==> src/rtl/sr_layer_scheduler_pkg.sv <==
// Shared types and defaults for the super-resolution layer scheduler.
// Per-layer weight counts derive from each conv's channel shape (3x3 kernels plus bias).
package sr_layer_scheduler_pkg;

  localparam int unsigned NUM_LAYERS_DEF = 6;
  localparam int unsigned ADDR_W_DEF     = 20;

  typedef enum logic [2:0] {
    S_IDLE,
    S_LOAD,
    S_SETTLE,
    S_RUN,
    S_ERR
  } state_t;

  function automatic int unsigned layer_words(int unsigned n_in, int unsigned n_out);
    return n_in * n_out * 9 + n_out;
  endfunction

  // upsample(3->12), conv1(3->9), conv2..4(9->9), conv5(9->3)
  localparam int unsigned LAYER_WCOUNT [NUM_LAYERS_DEF] = '{
    layer_words(3, 12),
    layer_words(3, 9),
    layer_words(9, 9),
    layer_words(9, 9),
    layer_words(9, 9),
    layer_words(9, 3)
  };

endpackage

==> src/rtl/sr_layer_scheduler_watchdog.sv <==
// Cycle counter for a layer's compute pass; expire flags the last allowed RUN cycle.
module sr_layer_scheduler_watchdog #(
  parameter int unsigned TIMEOUT = 4096
) (
  input  logic clk,
  input  logic rst_n,
  input  logic clear,
  input  logic enable,
  output logic expire
);

  localparam int unsigned CNT_W = $clog2(TIMEOUT);

  logic [CNT_W-1:0] count;

  always_ff @(posedge clk or negedge rst_n) begin
    if (!rst_n) begin
      count <= '0;
    end else if (clear) begin
      count <= '0;
    end else if (enable) begin
      count <= count + CNT_W'(1);
    end
  end

  assign expire = enable && (count == CNT_W'(TIMEOUT - 1));

endmodule

==> src/rtl/sr_layer_scheduler.sv <==
// Sequences weight loading and compute launch for each layer of the SR CNN pipeline.
//   state  | meaning
//   IDLE   | waiting for start
//   LOAD   | streaming WCOUNT[layer_idx] weight words, one per cycle
//   SETTLE | loader read latency; layer_go issued on exit
//   RUN    | waiting for layer_done under watchdog
//   ERR    | watchdog expired; err held until start or reset
module sr_layer_scheduler
  import sr_layer_scheduler_pkg::*;
#(
  parameter int unsigned NUM_LAYERS = NUM_LAYERS_DEF,
  parameter int unsigned ADDR_W     = ADDR_W_DEF,
  parameter int unsigned TIMEOUT    = 4096,
  parameter int unsigned WCOUNT [NUM_LAYERS] = LAYER_WCOUNT
) (
  input  logic              clk,
  input  logic              rst_n,
  input  logic              start,
  input  logic              abort,
  input  logic              layer_done,
  output logic              busy,
  output logic              done,
  output logic              err,
  output logic [2:0]        layer_idx,
  output logic              load_weights,
  output logic [ADDR_W-1:0] weight_addr,
  output logic              layer_go
);

  for (genvar i = 0; i < NUM_LAYERS; i++) begin : g_wcount_chk
    if (WCOUNT[i] == 0 || 64'(WCOUNT[i]) >= (64'd1 << ADDR_W)) begin : g_bad
      $error("sr_layer_scheduler: WCOUNT[%0d]=%0d is zero or exceeds address space", i, WCOUNT[i]);
    end
  end

  state_t            state_q, state_d;
  logic [2:0]        idx_d;
  logic [ADDR_W-1:0] addr_d, last_addr;
  logic              load_d, go_d, busy_d, done_d, err_d;
  logic              wd_clear, wd_en, wd_expire;

  assign last_addr = ADDR_W'(WCOUNT[layer_idx] - 1);

  sr_layer_scheduler_watchdog #(.TIMEOUT(TIMEOUT)) u_watchdog (
    .clk    (clk),
    .rst_n  (rst_n),
    .clear  (wd_clear),
    .enable (wd_en),
    .expire (wd_expire)
  );

  always_comb begin
    state_d  = state_q;
    idx_d    = layer_idx;
    addr_d   = weight_addr;
    load_d   = load_weights;
    busy_d   = busy;
    err_d    = err;
    go_d     = 1'b0;
    done_d   = 1'b0;
    wd_clear = 1'b0;
    wd_en    = 1'b0;
    if (abort) begin
      state_d  = S_IDLE;
      idx_d    = '0;
      addr_d   = '0;
      load_d   = 1'b0;
      busy_d   = 1'b0;
      wd_clear = 1'b1;
    end else begin
      case (state_q)
        S_IDLE, S_ERR: begin
          if (start) begin
            state_d = S_LOAD;
            idx_d   = '0;
            addr_d  = '0;
            load_d  = 1'b1;
            busy_d  = 1'b1;
            err_d   = 1'b0;
          end
        end
        S_LOAD: begin
          if (weight_addr == last_addr) begin
            state_d = S_SETTLE;
            load_d  = 1'b0;
            addr_d  = '0;
          end else begin
            addr_d = weight_addr + ADDR_W'(1);
          end
        end
        S_SETTLE: begin
          state_d  = S_RUN;
          go_d     = 1'b1;
          wd_clear = 1'b1;
        end
        S_RUN: begin
          wd_en = 1'b1;
          // layer_done wins over a watchdog expiry in the same cycle
          if (layer_done) begin
            if (layer_idx == 3'(NUM_LAYERS - 1)) begin
              state_d = S_IDLE;
              idx_d   = '0;
              busy_d  = 1'b0;
              done_d  = 1'b1;
            end else begin
              state_d = S_LOAD;
              idx_d   = layer_idx + 3'd1;
              addr_d  = '0;
              load_d  = 1'b1;
            end
          end else if (wd_expire) begin
            state_d = S_ERR;
            busy_d  = 1'b0;
            err_d   = 1'b1;
          end
        end
        default: state_d = S_IDLE;
      endcase
    end
  end

  always_ff @(posedge clk or negedge rst_n) begin
    if (!rst_n) begin
      state_q      <= S_IDLE;
      layer_idx    <= '0;
      weight_addr  <= '0;
      load_weights <= 1'b0;
      layer_go     <= 1'b0;
      busy         <= 1'b0;
      done         <= 1'b0;
      err          <= 1'b0;
    end else begin
      state_q      <= state_d;
      layer_idx    <= idx_d;
      weight_addr  <= addr_d;
      load_weights <= load_d;
      layer_go     <= go_d;
      busy         <= busy_d;
      done         <= done_d;
      err          <= err_d;
    end
  end

endmodule
==> config.mk <==
export PLATFORM = asap7
export DESIGN_NAME = sr_layer_scheduler
export DESIGN_NICKNAME = d
export VERILOG_FILES = /design/src/rtl/sr_layer_scheduler_pkg.sv /design/src/rtl/sr_layer_scheduler_watchdog.sv /design/src/rtl/sr_layer_scheduler.sv
export SDC_FILE = /design/constraint.sdc
export NUM_CORES = 1
export LEC_CHECK = 0
export BUFFER_PORTS_ARGS = -buffer_cell BUFx2_ASAP7_75t_R
export CAP_MARGIN = 10
export CORE_MARGIN = 2
export CORE_UTILIZATION = 64
export CORNER = BC
export CTS_CLUSTER_SIZE = 28
export DETAILED_ROUTE_END_ITERATION = 12
export GPL_TIMING_DRIVEN = 0
export PLACE_DENSITY = 0.95
export SLEW_MARGIN = 5
export SYNTH_ARGS = -nofsm -noshare
export SYNTH_HDL_FRONTEND = slang
export SYNTH_SLANG_ARGS = --single-unit
==> constraint.sdc <==
# times in ps, capacitances in fF
create_clock -name clk -period 320 [get_ports clk]
set_input_delay 16 -clock clk [delete_from_list [all_inputs] [get_ports clk]]
set_output_delay 16 -clock clk [all_outputs]
set_load 1 [all_outputs]
==> results of run 1 <==
-- logic make-up (layout without fill, tap and decap cells) --
kind of cell    Yosys count  count (layout)
compound gates           94              94
other cells               1              43
buf+inv                  65             108
xor+xnor                  6               6
simple gates            106             106
flops                    43              43
-- synthesized netlist by cell type (all sizes together) --
| cell type | number |
|---|---|
| INV | 46 |
| DFFASRHQN | 43 |
| AO21 | 27 |
| OR3 | 24 |
| BUF | 19 |
| OA21 | 16 |
| OA211 | 14 |
| OAI21 | 14 |
| OR2 | 14 |
| OR4 | 13 |
| NOR2 | 12 |
| AND2 | 11 |
| NAND2 | 11 |
| AND3 | 9 |
| AOI21 | 5 |
| OR5 | 5 |
| AO22 | 4 |
| XNOR2 | 4 |
| AND4 | 3 |
| AO32 | 3 |
| AOI22 | 3 |
| AND5 | 2 |
| AO221 | 2 |
| OA22 | 2 |
| XOR2 | 2 |
| AO211 | 1 |
| AOI211 | 1 |
| AOI221 | 1 |
| NAND3 | 1 |
| NOR3 | 1 |
| OAI22 | 1 |
| TIEHI | 1 |
-- tightest hold or removal path, delay by kind of cell --
family | cells | cell delay (ps)
compound gates | 1 | 6
buf+inv | 2 | 25
simple gates | 1 | 14
-- per-stage QoR --
stage | utilization, % | hold slack [ps] | cells
final | 77.4 | 4.72 | 458
after global routing | 77.4 | 1.98 | 458
after CTS | 77.4 | 2.84 | 458
after detailed placement | 76.0 | 35.2 | 446
after global placement | 76.0 | 35.2 | 446
after floorplan | - | -0.903 | 357
-- per-layer routing --
metal / vias to the layer above / global-route usage, % / part of all wire [%]
M5: 0 / 1.24 / 2.0
M3: 274 / 14.4 / 51
M6: 0 / 0 / 0
M4: 32 / 2.23 / 14
M2: 1730 / 16.7 / 33
M7: - / 0 / 0
M1: 1221 / - / -
-- power breakdown --
group / switching, mW / internal, mW
clock network: 0.0683 / 0.0288
logic: 0.156 / 0.126
registers: 0.0239 / 0.159
total: 0.248 / 0.313
-- area by class of cell --
type                    instances  area share, %
flip-flops and latches         43           33.6
tie cells                      43           3.88
plain buffers                  19           3.67
well taps                      58           3.49
multi-input cells             206           44.6
repair buffers                 35           5.26
clock inverters                 2          0.301
clock buffers                   6          0.903
inverters                      46           4.21
-- worst max path at each step --
stage	to	start	slack, ps
after floorplan	weight_addr[19]$_DFFE_PN0P_	weight_addr[16]$_DFFE_PN0P_	91
after global placement	weight_addr[1]$_DFFE_PN0P_	state_q[1]$_DFFE_PN0P_	77
after detailed placement	weight_addr[1]$_DFFE_PN0P_	state_q[1]$_DFFE_PN0P_	75
after CTS	weight_addr[1]$_DFFE_PN0P_	state_q[1]$_DFFE_PN0P_	67
after global routing	weight_addr[1]$_DFFE_PN0P_	state_q[1]$_DFFE_PN0P_	58
final	weight_addr[1]$_DFFE_PN0P_	state_q[1]$_DFFE_PN0P_	64
-- sequential cells by signal (all words and copies together) (netlist names) --
signal	flops
layer_idx	3
load_weights	1
state_q	3
err	1
done	1
layer_go	1
busy	1
u_watchdog.count	12
weight_addr	20
==> results.cfg, run 1 <==
[die]
ios = 33
die_y_um = 12.1
fp.dieArea_um2 = 146
die_x_um = 12.1
rows = 29
core_um2 = 62.6
start_util_pct = 66.8

[worst_setup_path]
reg2reg_to = weight_addr[1]$_DFFE_PN0P_
crit_path_cell_trace = BUFx4f > INVx1 > AND4x1 > AO221x1 > BUFx3 > BUFx2 > OA21x2 > AND2x2
reg2regPathDepth = 8
worst_ep_required_time_ps = 348
max_stage_delay_ps = 46
slowest_stage = DFFASRHQNx1
critical_path_arrival_ps = 284
path_buf_inv = 4
crit_path_end_kind = flop
start_kind = flop
crit_family = buffers and inverters
path_class = flop to flop
cp_max_fo = 10
rrSetupSlack_ps = 64
r2r-start = state_q[1]$_DFFE_PN0P_
cp.depth = 8

[final_layout]
drive_gt1_share_pct = 33.5
fin_area_um2 = 48.5
regArea_um2 = 16.3
mostFrequentLayoutCells = BUFx2 (49), INVx1 (44), DFFASRHQNx1 (43), TIEHIx1 (43), AO21x1 (27)
antenna_cells = 0
fillers = 325
syn2layout_area_growth_pct = 15.9
final_net_count = 404
multiInputGateArea_um2 = 21.6
final_common_cell = BUFx2

[detailed_routing]
wl_m2_um = 282
firstDrtPassIters = 6
wirelength_um = 848
wl_m3_um = 429
viasPerCell = 7.11
drc_errors = 0
m4_length_um = 119
drt-initial-drc-count = 149
routedWlPerCell_um = 1.85
ant_nets = 0
vias = 3257

[clock_tree]
postCtsHoldBufs = 4
clockRootBuffer = BUFx2
clk_latency_ps = 41
cts_sinks = 43
clk_path_buf_depth = 2
post-cts-setup-buffer-count = 0
htree_levels = 2
ctsResizeCount = 0
cts_tree = done
cts_buffers = 5
clkTransAtPathRegs_ps = 30

[sta]
fin_crit_sh_pct = 79.9
setup_tns_ps = 0
fin_skew_ps = 3.84
hold_viol_final = 0
max_freq_ghz = 3.91
worstMarginPinSlew_ps = 150
slew_headroom_pct = 53.1
setup_violations = 0
finalCriticalPeriod_ps = 256
maxSlewViolCount = 0
rsz0062_at_grt = false
fin_ws_ps = 64.2

[pwr]
peakVddDrop_uv = 3490
p_leak_nw = 26.2
power_density_mw_per_mm2 = 11600
totalPowerFinal_uw = 561

[yosys]
yosysTopAreaCell = DFFASRHQNx1
yosysSeqAreaShare_pct = 39.0
synth.area.top_cells = DFFASRHQNx1 (39%), AO21x1 (5.7%), INVx1 (4.6%)
ys_ff_latch = 43
synth_cells = 315
synth_cell_type_count = 41
synth_comb_area_leader = compound AO/OA/AOI/OAI gates
synth-simple-area-share_pct = 24.3
synth_compound_area_share_pct = 25.1
synth_xor_area_share_pct = 2.34
synth_fa_ha_area_share_pct = 0
synth_top_area_share_pct = 39.0
syn_area_um2 = 41.8
synth_warnings = 1
syn_avg_cell_area_um2 = 0.133

[grt]
grt_pass1_vias = 2902
grt_pass1_wl_mm = 1.41
grt_max_degree = 44
overflow = 0
track_usage_pct = 7.12

[worst_hold_path]
min_to = busy$_DFFE_PN0P_
holdPathStages = 4
hp-class = input port to flop
holdCritStartpoint = abort

[placement]
pre_cts_ws_ps = 75.1
io_buffers = 31
placed_cell_area_um2 = 47.6
routabilityCongestion = 0.569
dp_hpwl_um = 628

[outcome]
status = complete, no violations

[job]
maxCapViolations = 0
Power figures use the tool's default switching activity.
==> run 2: changes to the inputs <==
--- a/config.mk
+++ b/config.mk
@@ -8,12 +8,12 @@
 export BUFFER_PORTS_ARGS = -buffer_cell BUFx2_ASAP7_75t_R
 export CAP_MARGIN = 10
 export CORE_MARGIN = 2
-export CORE_UTILIZATION = 64
+export CORE_UTILIZATION = 60
 export CORNER = BC
 export CTS_CLUSTER_SIZE = 28
 export DETAILED_ROUTE_END_ITERATION = 12
 export GPL_TIMING_DRIVEN = 0
-export PLACE_DENSITY = 0.95
+export PLACE_DENSITY = 0.94
 export SLEW_MARGIN = 5
 export SYNTH_ARGS = -nofsm -noshare
 export SYNTH_HDL_FRONTEND = slang
==> constraint.sdc (replaced) <==
# times in ps, capacitances in fF
create_clock -name clk -period 253 [get_ports clk]
set_input_delay 12.65 -clock clk [delete_from_list [all_inputs] [get_ports clk]]
set_output_delay 12.65 -clock clk [all_outputs]
set_load 1 [all_outputs]
==> results.cfg, run 2 (synthesized netlist as in run 1, its figures left out) <==
[outcome]
status = complete, no violations

[die]
rows = 30
die_x_um = 12.3
core_um2 = 66.9
fp.dieArea_um2 = 152
ios = 33
die_y_um = 12.3
start_util_pct = 62.5

[clock_tree]
cts_sinks = 43
post-cts-setup-buffer-count = 0
cts_buffers = 5
cts_tree = done
clk_path_buf_depth = 2
clk_latency_ps = 41
htree_levels = 2
clockRootBuffer = BUFx2
clkTransAtPathRegs_ps = 29

[worst_setup_path]
cp_max_fo = 10
path_class = flop to flop
start_kind = flop
crit_path_end_kind = flop
reg2regPathDepth = 7
slowest_stage = DFFASRHQNx1
crit_family = simple AND/OR/NAND/NOR gates
worst_ep_required_time_ps = 291
crit_path_cell_trace = OR5x1 > OR2x2 > AO221x1 > OR4x1 > OA21x2 > BUFx3 > OA211x2
max_stage_delay_ps = 62
cp.depth = 7
path_buf_inv = 1
critical_path_arrival_ps = 286

[detailed_routing]
routedWlPerCell_um = 1.81
m4_length_um = 103
drt-initial-drc-count = 163
vias = 3245
wl_m3_um = 420
viasPerCell = 7.05
firstDrtPassIters = 4
drc_errors = 0
wirelength_um = 833
ant_nets = 0
wl_m2_um = 281

[grt]
grt_pass1_wl_mm = 1.37
grt_max_degree = 44
m3_usage_pct = 13.7
track_usage_pct = 6.75
grt_use_m2_pct = 15.4
use_m4_pct = 1.66
gr-max-usage-layer = M2
grt_pass1_vias = 2833
overflow = 0

[sta]
maxSlewViolCount = 0
hold_viol_final = 0
slew_headroom_pct = 55.7
fin_crit_sh_pct = 98.0
setup_violations = 0
max_freq_ghz = 4.03
fin_skew_ps = 5.12
finalCriticalPeriod_ps = 248
rsz0062_at_grt = false
worstMarginPinSlew_ps = 142
setup_tns_ps = 0

[final_layout]
regArea_um2 = 16.3
final_common_cell = BUFx2
final_net_count = 404
fillers = 333
largest_reg_flops = 20
syn2layout_area_growth_pct = 16.5
mostFrequentLayoutCells = BUFx2 (50), INVx1 (44), DFFASRHQNx1 (43), TIEHIx1 (43), AO21x1 (27)
top_regs = weight_addr: 20 flops, u_watchdog.count: 12 flops
fin_area_um2 = 48.7
antenna_cells = 0
drive_gt1_share_pct = 33.8
top_register = weight_addr
multiInputGateArea_um2 = 21.7

[placement]
placed_cell_area_um2 = 47.6
routabilityCongestion = 0.583
dp_hpwl_um = 634
io_buffers = 31

[job]
maxCapViolations = 0

[worst_hold_path]
holdPathStages = 4
hp-class = input port to flop

[pwr]
peakVddDrop_uv = 5250
power_density_mw_per_mm2 = 15000
p_leak_nw = 26.4
run 2: cell types whose count changed in the layout (fill, tap and decap cells not counted):
cell | previous run | this run
AND4x1 | 3 | 2
AND4x2 | 0 | 1
BUFx12 | 0 | 1
BUFx2 | 49 | 50
INVx3 | 2 | 0
run 2: metal layers:
layer  share of wire, %  vias to the layer above
M1                    -                     1221
M6                    0                        0
M4                   12                       26
M7                    0                        -
M5                  3.4                        0
M3                   50                      257
M2                   34                     1741
run 2: final timing paths:
| path | start | end | slack, ps |
|---|---|---|---|
| worst max-delay path | weight_addr[16]$_DFFE_PN0P_ | weight_addr[15]$_DFFE_PN0P_ | 5 |
| max in group asynchronous | rst_n | u_watchdog.count[10]$_DFFE_PN0P_ | 216 |
| worst min register to register | busy$_DFFE_PN0P_ | busy$_DFFE_PN0P_ | 40 |
| min in group asynchronous | rst_n | weight_addr[4]$_DFFE_PN0P_ | 4 |
| worst max register to register | weight_addr[16]$_DFFE_PN0P_ | weight_addr[15]$_DFFE_PN0P_ | 5 |
| worst min-delay path | abort | busy$_DFFE_PN0P_ | 1 |
run 2: final cells by class:
class	count	area share [%]
multi-input cells	206	44.5
flip-flops and latches	43	33.5
repair buffers	35	5.24
inverters	46	4.19
tie cells	43	3.86
plain buffers	19	3.65
well taps	60	3.59
clock buffers	8	1.53
run 2: worst register-to-register path: cells and delay by family, from the launching register on:
kind            cells  stage delay, ps
compound gates      3              70
buf+inv             1              19
flops               1              62
simple gates        3              97
run 2: metrics by stage:
step / worst slack (ps) / std cells / utilization, % / total power [mW] / hold WS, ps
finish: 5.01 / 460 / 72.8 / 0.730 / 0.998
global route: 0.213 / 460 / 72.8 / 0.756 / 0.0557
CTS: 3.70 / 460 / 72.7 / 0.729 / 1.10
detailed placement: 9.35 / 448 / 71.2 / 0.588 / 31.9
global placement: 10.4 / 448 / 71.2 / 0.582 / 32.0
floorplan: 24.4 / 357 / - / 0.528 / -4.25
run 2: power breakdown:
part	total, mW	internal, mW	switching, mW
clock network	0.144	0.0635	0.0803
logic	0.356	0.159	0.196
registers	0.231	0.201	0.0299
total	0.730	0.424	0.306
run 2: what timing repair did:
| action | 4_1_cts | 5_1_grt |
|---|---|---|
| endpoints found under the setup margin | 0 | 4 |
| hold buffers | 4 | 0 |
| gates resized for setup | 0 | 1 |
| hold endpoints to repair | 28 | 0 |
